File: src/rtl/iic_reg_write_seq_pkg.sv
// Shared definitions for the IIC register-write sequencer: FSM encoding,
// byte-slot indices and the byte mux used to build each outgoing byte.
package iic_reg_write_seq_pkg;

  typedef enum logic [2:0] {
    ST_IDLE  = 3'd0,
    ST_LOAD  = 3'd1,
    ST_ISSUE = 3'd2,
    ST_WAIT  = 3'd3,
    ST_GAP   = 3'd4,
    ST_FIN   = 3'd5,
    ST_FAIL  = 3'd6
  } seq_state_e;

  localparam logic [1:0] BYTE_DEV = 2'd0;
  localparam logic [1:0] BYTE_REG = 2'd1;
  localparam logic [1:0] BYTE_DAT = 2'd2;

  localparam logic RW_WRITE = 1'b0;

  function automatic logic [7:0] sel_byte(input logic [1:0] idx,
                                          input logic [6:0] dev,
                                          input logic [7:0] regad,
                                          input logic [7:0] dat);
    logic [7:0] b;
    case (idx)
      BYTE_DEV: b = {dev, RW_WRITE};
      BYTE_REG: b = regad;
      default:  b = dat;
    endcase
    return b;
  endfunction

endpackage

File: src/rtl/iic_reg_write_seq_if.sv
// Host request/status and byte-writer handshake of the register-write sequencer.
interface iic_reg_write_seq_if;
  // Host side: req is taken only while busy=0 and never queued; done (with err
  // on timeout) pulses for one cycle. Writer side: wr_en pulses once per byte,
  // wr_data holds until the writer's one-cycle byte_done.
  logic       req;
  logic [6:0] dev_addr;
  logic [7:0] reg_addr;
  logic [7:0] wdata;
  logic       busy;
  logic       done;
  logic       err;
  logic       wr_en;
  logic [7:0] wr_data;
  logic       byte_done;
  logic [1:0] byte_idx;

  modport master (
    output req, dev_addr, reg_addr, wdata, byte_done,
    input  busy, done, err, wr_en, wr_data, byte_idx
  );

  modport slave (
    input  req, dev_addr, reg_addr, wdata, byte_done,
    output busy, done, err, wr_en, wr_data, byte_idx
  );
endinterface

File: src/rtl/iic_reg_write_seq.sv
// Feeds one IIC register write ({dev,W}, reg, data) to a single-byte writer,
// with an inter-byte gap and a per-byte done timeout.
module iic_reg_write_seq
  import iic_reg_write_seq_pkg::*;
#(
  parameter int GAP_CYC     = 10,
  parameter int TIMEOUT_CYC = 2000,
  parameter int CNT_W       = 12
) (
  input  logic                clk,
  input  logic                rst,
  iic_reg_write_seq_if.slave  bus,
  output seq_state_e          state_o
);

  localparam logic [CNT_W-1:0] GAP_LAST = CNT_W'(GAP_CYC - 1);
  localparam logic [CNT_W-1:0] TO_LAST  = CNT_W'(TIMEOUT_CYC - 1);

  seq_state_e       state_q, state_d;
  logic [CNT_W-1:0] cnt_q, cnt_d;
  logic [1:0]       idx_q, idx_d;
  logic [6:0]       dev_q, dev_d;
  logic [7:0]       reg_q, reg_d;
  logic [7:0]       dat_q, dat_d;
  logic [7:0]       wr_data_q, wr_data_d;

  always_ff @(posedge clk or posedge rst) begin
    if (rst) begin
      state_q   <= ST_IDLE;
      cnt_q     <= '0;
      idx_q     <= BYTE_DEV;
      dev_q     <= '0;
      reg_q     <= '0;
      dat_q     <= '0;
      wr_data_q <= '0;
    end else begin
      state_q   <= state_d;
      cnt_q     <= cnt_d;
      idx_q     <= idx_d;
      dev_q     <= dev_d;
      reg_q     <= reg_d;
      dat_q     <= dat_d;
      wr_data_q <= wr_data_d;
    end
  end

  always_comb begin
    state_d   = state_q;
    cnt_d     = cnt_q;
    idx_d     = idx_q;
    dev_d     = dev_q;
    reg_d     = reg_q;
    dat_d     = dat_q;
    wr_data_d = wr_data_q;
    case (state_q)
      ST_IDLE: begin
        if (bus.req) begin
          dev_d   = bus.dev_addr;
          reg_d   = bus.reg_addr;
          dat_d   = bus.wdata;
          idx_d   = BYTE_DEV;
          state_d = ST_LOAD;
        end
      end
      ST_LOAD: begin
        wr_data_d = sel_byte(idx_q, dev_q, reg_q, dat_q);
        state_d   = ST_ISSUE;
      end
      ST_ISSUE: begin
        cnt_d   = '0;
        state_d = ST_WAIT;
      end
      ST_WAIT: begin
        cnt_d = cnt_q + CNT_W'(1);
        // A done arriving on the last allowed cycle still counts as success.
        if (bus.byte_done) begin
          cnt_d = '0;
          if (idx_q == BYTE_DAT) begin
            state_d = ST_FIN;
          end else begin
            idx_d   = idx_q + 2'd1;
            state_d = ST_GAP;
          end
        end else if (cnt_q == TO_LAST) begin
          state_d = ST_FAIL;
        end
      end
      ST_GAP: begin
        cnt_d = cnt_q + CNT_W'(1);
        if (cnt_q == GAP_LAST) begin
          state_d = ST_LOAD;
        end
      end
      ST_FIN:  state_d = ST_IDLE;
      ST_FAIL: state_d = ST_IDLE;
      default: state_d = ST_IDLE;
    endcase
  end

  assign bus.busy     = (state_q != ST_IDLE);
  assign bus.done     = (state_q == ST_FIN) || (state_q == ST_FAIL);
  assign bus.err      = (state_q == ST_FAIL);
  assign bus.wr_en    = (state_q == ST_ISSUE);
  assign bus.wr_data  = wr_data_q;
  assign bus.byte_idx = idx_q;
  assign state_o      = state_q;

endmodule

File: src/flat_wrapper.sv
// flat-port wrapper written by rule: the top's interface ports become plain ports
module iic_reg_write_seq_flat import iic_reg_write_seq_pkg::*;
#(
  parameter int GAP_CYC     = 10,
  parameter int TIMEOUT_CYC = 2000,
  parameter int CNT_W       = 12
)
  (clk, rst, state_o, bus_req, bus_dev_addr, bus_reg_addr, bus_wdata, bus_byte_done, bus_busy, bus_done, bus_err, bus_wr_en, bus_wr_data, bus_byte_idx);
  iic_reg_write_seq_if bus_i ();
  input  logic clk;
  input  logic rst;
  output seq_state_e state_o;
  input wire logic [$bits(bus_i.req)-1:0] bus_req;
  input wire logic [$bits(bus_i.dev_addr)-1:0] bus_dev_addr;
  input wire logic [$bits(bus_i.reg_addr)-1:0] bus_reg_addr;
  input wire logic [$bits(bus_i.wdata)-1:0] bus_wdata;
  input wire logic [$bits(bus_i.byte_done)-1:0] bus_byte_done;
  output wire logic [$bits(bus_i.busy)-1:0] bus_busy;
  output wire logic [$bits(bus_i.done)-1:0] bus_done;
  output wire logic [$bits(bus_i.err)-1:0] bus_err;
  output wire logic [$bits(bus_i.wr_en)-1:0] bus_wr_en;
  output wire logic [$bits(bus_i.wr_data)-1:0] bus_wr_data;
  output wire logic [$bits(bus_i.byte_idx)-1:0] bus_byte_idx;
  assign bus_i.req = bus_req;
  assign bus_i.dev_addr = bus_dev_addr;
  assign bus_i.reg_addr = bus_reg_addr;
  assign bus_i.wdata = bus_wdata;
  assign bus_i.byte_done = bus_byte_done;
  assign bus_busy = bus_i.busy;
  assign bus_done = bus_i.done;
  assign bus_err = bus_i.err;
  assign bus_wr_en = bus_i.wr_en;
  assign bus_wr_data = bus_i.wr_data;
  assign bus_byte_idx = bus_i.byte_idx;
  iic_reg_write_seq #(.GAP_CYC(GAP_CYC), .TIMEOUT_CYC(TIMEOUT_CYC), .CNT_W(CNT_W)) u_core (.clk(clk), .rst(rst), .bus(bus_i), .state_o(state_o));
endmodule
File: config.mk
export PLATFORM = ihp-sg13g2
export DESIGN_NAME = iic_reg_write_seq_flat
export DESIGN_NICKNAME = d
export VERILOG_FILES = /design/src/rtl/iic_reg_write_seq_pkg.sv /design/src/rtl/iic_reg_write_seq_if.sv /design/src/rtl/iic_reg_write_seq.sv /design/src/flat_wrapper.sv
export SDC_FILE = /design/constraint.sdc
export NUM_CORES = 1
export LEC_CHECK = 0
export BUFFER_PORTS_ARGS = -buffer_cell sg13g2_buf_2
export CORE_MARGIN = 20
export CORE_UTILIZATION = 40
export CTS_BUF_LIST = sg13g2_buf_8 sg13g2_buf_16
export DETAILED_ROUTE_END_ITERATION = 6
export HOLD_SLACK_MARGIN = 0.03
export PLACE_DENSITY_LB_ADDON = 0.12
export SLEW_MARGIN = 20
export SYNTH_ARGS = -nofsm -noshare
export SYNTH_HDL_FRONTEND = slang
export SYNTH_SLANG_ARGS = --single-unit
File: constraint.sdc
create_clock -name clk -period 2.1 [get_ports clk]
set_input_delay 0 -clock clk [delete_from_list [all_inputs] [get_ports clk]]
set_output_delay 0 -clock clk [all_outputs]
set_load 0.03 [all_outputs]
==> metrics.txt, run 1 <==
status completed; # hold bufs at CTS 23; setup TNS 0 ps; Primary FF master, synth dfrbpq_1; Max stage delay on crit path 200 ps; layout cell share with drive strength beyond 1 18.5%; Fin. Hold Viols 0; Worst R2R Path Depth 7; Tapcells 0; Worst setup startpoint u_core.state_o[2]$_DFFE_PP0P_; Rel. slew slack 83.8%; Tot Pwr 3.49 mW; worst-path cell chain buf_1 -> buf_1 -> nor2b_1 -> a21oi_2 -> buf_1 -> nor4_1 -> mux2_1; I/O Buffers 43; Residual DRC 0; period utilization 67.5%; Slew Viols, Final 0; Post-DRT Antenna Nets 0; Worst-Margin Slew 407 ps; number of global-route vias before repair 1,967; DR iter-0 viols 74; Metal4 Wirelength 7 um; Pre-antenna DRT Iters 4; CP Class flop to flop; CTS resizes 0; synth warn 1; CTS max path bufs 2; Pwr Density 649 nW/um2; CP endpoint kind flop; most frequent CP cell buf_1; Distinct cells, synth 33; cell family with most CP delay buffers and inverters; RR Startpoint u_core.state_o[2]$_DFFE_PP0P_; Buf/Inv on CP 3; clock skew 2.47 ps; Hold Path Class input pin to flop; first-pass GRT wire length 12,300 um; initial antenna violation count 0; GR Overflow Total 0; total number of vias 1,815; DPL Wire Length 5880 um; required time worst endpoint 2150 ps; Synth Cell Area 4370 um2; Vias/cell 5.78; crit path max fanout 8; final WL 7730 um; global router's overall resource usage 5.28%; Die Footprint 20,900 um2; worst hold start bus_byte_done; routed length on Metal3 3300 um; fmax 705 MHz; sequential share of the synthesized area 53.8%; Die Ht 145 um; hold path cells 4; top-area cell type share of the netlist area 53.8%; Yosys top cell by area dfrbpq_1; syn_nets 255; H-tree Lvls 3; Layout area overhead 23.1%; final instance count without filler cells 314; Clock Latency Late Sink 170 ps; row count 26; I/O pins 44; worst r2r dst u_core.cnt_q[7]$_DFFE_PP0P_; max_cap viols 0; Syn Inst Count 228; R2R Setup Slk 680 ps; max-fanout violation count 0; Final Util 52.6%; Setup Viol. Count Final 0; minimum clock period after layout 1420 ps; fill count 564; Hold EP u_core.state_o[0]$_DFFE_PP0P_; Worst EP arrival 1470 ps; Layout Nets 343; Leak Pwr 340 nW; Metal2 WL 4430 um; CTS tree built; Startpoint Class flop; post-CTS setup repair buffer count 0; Starting Density 42.7%; Die Width 145 um; Core Footprint 10,200 um2; total placed cells including tap cells 282; Yosys reg bits 48; Critical-path top delay cell mux2_1; TritonCTS buffer count 9; drt wl/cell 24.6 um; largest net degree at the start of global routing 9; ant diodes 0; clk root buf buf_8; gpl congestion 0.496; top cells by area, synth dfrbpq_1 (54%), mux2_1 (14%), o21ai_1 (3.9%), a21oi_1 (3.5%), nor2b_1 (2.7%); total clock sinks 48; Max VDD drop 14,100 uV; RSZ-0062 raised after global routing false; CTS clock-pin slew for the worst setup and hold paths 30 ps; Synth Area per Inst 19.2 um2
-- layer usage --
layer	vias up	GRT usage, %	share of wire, %
Metal3	4	8.51	43
Metal4	0	0	0.091
Metal5	-	0	0
Metal2	800	13.2	57
Metal1	1011	-	-
-- kinds of logic after synthesis --
kind of cell	synth area share [%]
AO/OA/AOI/OAI	8.64
XOR/XNOR	0.997
buffers and inverters	3.99
flip-flops	53.8
multiplexers	14.1
AND/OR/NAND/NOR	18.4
-- report_power, final --
| group | switching [mW] | internal (mW) |
|---|---|---|
| Sequential | 0.143 | 1.74 |
| Combinational | 0.556 | 0.522 |
| Clock | 0.218 | 0.315 |
| Total | 0.917 | 2.57 |
-- final cells by class --
class | instances | area [um2] | share of cell area, %
multi-input cells | 161 | 1840 | 34.3
repair buffers | 89 | 934 | 17.4
inverters | 7 | 38.1 | 0.708
clock buffers | 9 | 212 | 3.95
flip-flops and latches | 48 | 2350 | 43.7
-- worst reg2reg max path: stages (launching register included) --
cell and delay (ps):
dfrbpq_1 190, buf_1 120, buf_1 140, nor2b_1 190, a21oi_2 110, buf_1 160
nor4_1 190, mux2_1 200
-- through the flow --
step / cell area, um2 / worst slack [ps] / hold WS (ps)
2_1_floorplan: 4370 / 995 / 131
3_3_place_gp: 4790 / 756 / 192
3_5_place_dp: 4790 / 686 / 194
4_1_cts: 5380 / 673 / 96.9
5_1_grt: 5380 / 536 / 123
6_report: 5380 / 682 / 107
-- worst max path at each step --
stage | to | slack [ps] | depth (start not counted)
after floorplan | u_core.cnt_q[7]$_DFFE_PP0P_ | 1000 | 5
after CTS | u_core.cnt_q[7]$_DFFE_PP0P_ | 670 | 7
final | u_core.cnt_q[7]$_DFFE_PP0P_ | 680 | 7
after detailed placement | u_core.cnt_q[7]$_DFFE_PP0P_ | 690 | 7
after global placement | u_core.cnt_q[7]$_DFFE_PP0P_ | 760 | 6
after global routing | u_core.cnt_q[7]$_DFFE_PP0P_ | 540 | 6
-- layout by cell type (no fill, tap or decap), types with 3 or more instances in the layout --
master,synthesis,layout
dfrbpq_1,48,48
buf_2,2,44
mux2_1,34,34
dlygate4sd3_1,0,23
buf_1,5,22
o21ai_1,19,19
a21oi_1,17,17
nand2_1,14,14
nor2b_1,13,13
nor2_1,11,11
buf_8,1,9
nor3_1,7,7
inv_1,7,7
or3_1,6,6
and2_1,6,6
nand2b_1,4,4
nand4_1,4,4
or2_1,3,3
nor4_1,3,3
nand3_1,3,3
-- registers in the layout, summed over array words and instances (netlist names) --
name / count
u_core.cnt_q: 12
u_core.bus.wr_data: 8
u_core.dat_q: 8
u_core.reg_q: 8
u_core.dev_q: 7
u_core.state_o: 3
u_core.bus.byte_idx: 2
-- synthesized netlist by cell type, types with 5 or more instances --
master and count:
dfrbpq_1 48, mux2_1 34, o21ai_1 19, a21oi_1 17, nand2_1 14, nor2b_1 13, nor2_1 11, inv_1 7
nor3_1 7, and2_1 6, or3_1 6, buf_1 5
Note: power is estimated with default switching activity, not from simulation.
==> run 2: changes to the inputs <==
--- a/config.mk
+++ b/config.mk
@@ -5,6 +5,7 @@
 export SDC_FILE = /design/constraint.sdc
 export NUM_CORES = 1
 export LEC_CHECK = 0
+export ABC_AREA = 1
 export BUFFER_PORTS_ARGS = -buffer_cell sg13g2_buf_2
 export CORE_MARGIN = 20
 export CORE_UTILIZATION = 40
==> constraint.sdc (replaced) <==
create_clock -name clk -period 1.1 [get_ports clk]
set_input_delay 0 -clock clk [delete_from_list [all_inputs] [get_ports clk]]
set_output_delay 0 -clock clk [all_outputs]
set_load 0.03 [all_outputs]
==> metrics.txt, run 2 <==
gpl congestion 0.509; Tapcells 0; Max VDD drop 10,600 uV; Synth Area per Inst 17.3 um2; global router's overall resource usage 5.37%; Rel. slew slack 91.5%; sequential share of the synthesized area 57.4%; commonest non-fill, non-tap cell in the layout buf_2; Top reg by flops u_core.cnt_q; Worst EP arrival 1090 ps; Startpoint Class flop; max-fanout violation count 0; required time worst endpoint 1150 ps; DP Worst Slack 55.5 ps; status completed; max_cap viols 0; Residual DRC 0; Layout area overhead 31.3%; Worst-Margin Slew 213 ps; minimum clock period after layout 1040 ps; commonest cells in the netlist dfrbpq_1 (48), inv_1 (37), nand2_1 (25); max reg flops 12; crit path max fanout 8; total clock sinks 48; setup TNS 0 ps; CTS tree built; row count 26; Fin. Hold Viols 0; fill count 582; Pre-antenna DRT Iters 4; Yosys top cell by area dfrbpq_1; ant diodes 0; R2R Setup Slk 60 ps; Starting Density 41.4%; fmax 966 MHz; Leak Pwr 312 nW; largest net degree at the start of global routing 9; Vias/cell 5.49; Hold Path Class input pin to asynchronous set/reset pin; drt wl/cell 21.9 um; CP endpoint kind flop; Die Width 141 um; CTS max path bufs 2; clk root buf buf_8; Reg area 2360 um2; Clock Latency Late Sink 170 ps; synth warn 1; Die Footprint 19,900 um2; first-pass GRT wire length 11,900 um; total number of vias 1,894; worst-case hold slack 117 ps; CTS clock-pin slew for the worst setup and hold paths 30 ps; commonest cells after routing, fill and taps aside buf_2 (51), dfrbpq_1 (46), inv_1 (42); GR Overflow Total 0; Pwr Density 1230 nW/um2; Slew Viols, Final 0; clock skew 2.91 ps; Primary FF master, synth dfrbpq_1; Die Ht 141 um; Synth Cell Area 4100 um2; TritonCTS buffer count 9; Yosys reg bits 48; top-area cell type share of the netlist area 57.4%; period utilization 94.1%; CP Class flop to flop; DR iter-0 viols 75; most frequent cell after synthesis dfrbpq_1; DPL Wire Length 5630 um; multi-input logic area 1480 um2; layout cell share with drive strength beyond 1 24.1%; Worst R2R Path Depth 6; top cells by area, synth dfrbpq_1 (57%), mux2_1 (8.0%), inv_1 (4.9%), nand2_1 (4.4%), a22oi_1 (4.0%); initial antenna violation count 0; Syn Inst Count 237; Post-DRT Antenna Nets 0; I/O Buffers 43; syn_nets 264; Core Footprint 9910 um2; I/O pins 44; PnR worst setup slack 64.8 ps; Setup Viol. Count Final 0; Layout Nets 368; number of global-route vias before repair 2,044; H-tree Lvls 3; Distinct cells, synth 22; final WL 7540 um
run 2: cell types whose count changed after synthesis, sizes merged, moves of 13 or more:
cell	before	now
a22oi	1	15
inv	7	38
mux2	34	18
nand2	15	28
nor2	11	26
run 2: critical path: stages (launching register included):
cell and delay [ps]:
dfrbpq_2 210, nor2_2 120, nand2_2 80, nor2_2 120
buf_8 130, buf_8 90, mux2_1 160
run 2: final timing paths:
kind | startpoint | end
worst max-delay path | u_core.state_o[1]$_DFFE_PP0P_ | u_core.reg_q[3]$_DFFE_PP0P_
worst max register to register | u_core.state_o[1]$_DFFE_PP0P_ | u_core.reg_q[3]$_DFFE_PP0P_
worst min-delay path | rst | u_core.cnt_q[9]$_DFFE_PP0P_
worst min register to register | u_core.reg_q[4]$_DFFE_PP0P_ | u_core.reg_q[4]$_DFFE_PP0P_
min in group clk | bus_req | u_core.state_o[0]$_DFFE_PP0P_
max in group asynchronous | rst | u_core.dat_q[3]$_DFFE_PP0P_
run 2: cells by family after synthesis:
family / after synthesis / share of synthesized area, %
AOI/OAI and AO/OA: 37 / 8.84
buffers and inverters: 43 / 6.82
DFF: 48 / 57.4
muxes: 18 / 7.97
and+or+nand+nor: 91 / 19.0
run 2: metal layers:
metal / track usage, % / vias to the layer above / part of all wire, % / wire (um)
Metal1: - / 1037 / - / -
Metal2: 12.9 / 831 / 51 / 3830
Metal3: 9.04 / 26 / 48 / 3590
Metal4: 0 / 0 / 1.6 / 117
Metal5: 0 / - / 0 / 0
run 2: report_power, final:
| part | switching (mW) | internal (mW) |
|---|---|---|
| Clock | 0.435 | 0.618 |
| Sequential | 0.270 | 3.32 |
| Combinational | 1.06 | 0.932 |
run 2: area by class of cell:
class	count	share of cell area, %
flip-flops and latches	48	43.8
multi-input cells	146	27.6
inverters	38	3.91
clock buffers	9	3.95
clock inverters	6	0.607
repair buffers	98	20.2
run 2: through the flow:
stage	area (um2)	instances	util, %	total power, mW
final	5380	345	54.3	6.64
after CTS	5330	340	53.8	6.67
after detailed placement	4690	301	47.4	5.53
after floorplan	4110	237	-	4.84
after global routing	5380	345	54.3	6.99
after global placement	4690	301	47.4	5.52
run 2: what timing repair did:
action                     in CTS  in global routing
hold endpoints to repair       24                  0
setup endpoints to repair       0                 10
hold buffers                   24                  0
setup buffers                   0                  5
gates resized for setup         0                  4
==> run 3: changes to the inputs <==
--- a/config.mk
+++ b/config.mk
@@ -13,6 +13,7 @@
 export DETAILED_ROUTE_END_ITERATION = 6
 export HOLD_SLACK_MARGIN = 0.03
 export PLACE_DENSITY_LB_ADDON = 0.12
+export REMOVE_ABC_BUFFERS = 1
 export SLEW_MARGIN = 20
 export SYNTH_ARGS = -nofsm -noshare
 export SYNTH_HDL_FRONTEND = slang
==> metrics.txt, run 3 (synthesis results as in run 2) <==
Final Util 54.7%; clock skew 2.13 ps; period utilization 94.4%; Clock Latency Late Sink 170 ps; PnR worst setup slack 61.3 ps; grt Metal4 use 0%; CTS clock-pin slew for the worst setup and hold paths 30 ps; DPL Wire Length 5510 um; I/O Buffers 43; fmax 963 MHz; Fin. Hold Viols 0; GR Overflow Total 0; CP Class flop to flop; Pwr Density 1210 nW/um2; Startpoint Class flop; largest net degree at the start of global routing 9; Post-DRT Antenna Nets 0; Worst EP arrival 1100 ps; total number of vias 1,893; Max VDD drop 7130 uV; I/O pins 44; fill count 553; Placed Area 4680 um2; worst r2r dst u_core.cnt_q[9]$_DFFE_PP0P_; initial antenna violation count 0; required time worst endpoint 1160 ps; clk root buf buf_8; CTS max path bufs 2; DP Worst Slack 14.1 ps; Layout area overhead 32.3%; max_cap viols 0; row count 26; design area 5420 um2; Tot Pwr 6.56 mW; DR iter-0 viols 51; Core Footprint 9910 um2; Setup Viol. Count Final 0; Metal2 usage in global routing 12.2%; commonest cells after routing, fill and taps aside buf_2 (46), dfrbpq_1 (45), inv_1 (35); gpl congestion 0.520; multi-input logic area 1480 um2; Leak Pwr 318 nW; layout cell share with drive strength beyond 1 22.7%; H-tree Lvls 3; Die Footprint 19,900 um2; Tapcells 0; Starting Density 41.4%; number of global-route vias before repair 1,990; CTS tree built; Layout Nets 377; minimum clock period after layout 1040 ps; commonest non-fill, non-tap cell in the layout buf_2; max reg flops 12; CP endpoint kind flop; Rel. slew slack 90.9%; RSZ-0062 raised after global routing true; Residual DRC 0; max-fanout violation count 0; TritonCTS buffer count 9; Hold Path Class input pin to asynchronous set/reset pin; Reg area 2360 um2; drt wl/cell 20.9 um; ant diodes 0; Worst R2R Path Depth 9; first-pass GRT wire length 11,600 um; total clock sinks 48; status completed; crit path max fanout 5; Worst setup startpoint u_core.state_o[0]$_DFFE_PP0P_; Top reg by flops u_core.cnt_q; final WL 7270 um; Pre-antenna DRT Iters 4; R2R Setup Slk 60 ps; Die Width 141 um; Critical Path End u_core.cnt_q[9]$_DFFE_PP0P_; RR Startpoint u_core.state_o[0]$_DFFE_PP0P_; Vias/cell 5.44; Slew Viols, Final 0; gr busiest metal Metal2; Die Ht 141 um; global router's overall resource usage 5.19%; Worst-Margin Slew 229 ps; Metal3 GRT Util 8.97%
-- run 3: cell types whose count changed in the layout (fill, tap and decap cells not counted), moves of 2 or more --
cell     delta
buf_1      +13
nand2_1     +2
nand2_2     -2
inv_1       -7
buf_2       -5
-- run 3: layout make-up --
cell class / instances / area share, %
multi-input combinational: 146 / 27.3
inverter: 38 / 3.92
timing repair buffer: 107 / 21.4
clock buffer: 9 / 3.92
sequential: 48 / 43.5
-- run 3: metrics by stage --
step           cells  TNS (ps)  hold WS, ps
2_1_floorplan    232     -9120         99.4
6_report         348         0          153
3_3_place_gp     301         0          165
3_5_place_dp     301         0          166
5_1_grt          348      -168          178
4_1_cts          334         0          162
-- run 3: per-layer routing --
metal | part of all wire [%] | wire [um]
Metal2 | 52 | 3810
Metal3 | 47 | 3430
Metal4 | 0.40 | 29
Metal5 | 0 | 0
-- run 3: timing repair --
item | 4_1_cts | 5_1_grt
gates resized for setup | 0 | 8
setup buffers | 0 | 14
endpoints found under the setup margin | 0 | 17
hold buffers | 24 | 0
hold endpoints to repair | 24 | 0
-- run 3: how the worst min path moves through the flow --
stage	to	depth (start not counted)	slack, ps
after global routing	u_core.cnt_q[1]$_DFFE_PP0P_	2	180
after detailed placement	u_core.reg_q[2]$_DFFE_PP0P_	3	170
after global placement	u_core.reg_q[6]$_DFFE_PP0P_	3	170
after floorplan	u_core.reg_q[2]$_DFFE_PP0P_	2	100
final	u_core.cnt_q[1]$_DFFE_PP0P_	2	150
after CTS	u_core.cnt_q[1]$_DFFE_PP0P_	2	160
-- run 3: worst max-delay path, cell delays in order, from the launching register on --
cell	delay (ps)
dfrbpq_2	200
nor2_2	100
nand2_2	80
nand2_2	60
nand2_2	80
nor3_2	160
buf_1	110
nand3_1	60
nand2_1	40
nor2_1	30
-- run 3: where the power goes --
part | internal (mW) | total (mW) | switching (mW)
Clock | 0.600 | 1.00 | 0.400
Combinational | 0.924 | 1.98 | 1.05
Sequential | 3.33 | 3.59 | 0.260
Total | 4.85 | 6.56 | 1.71
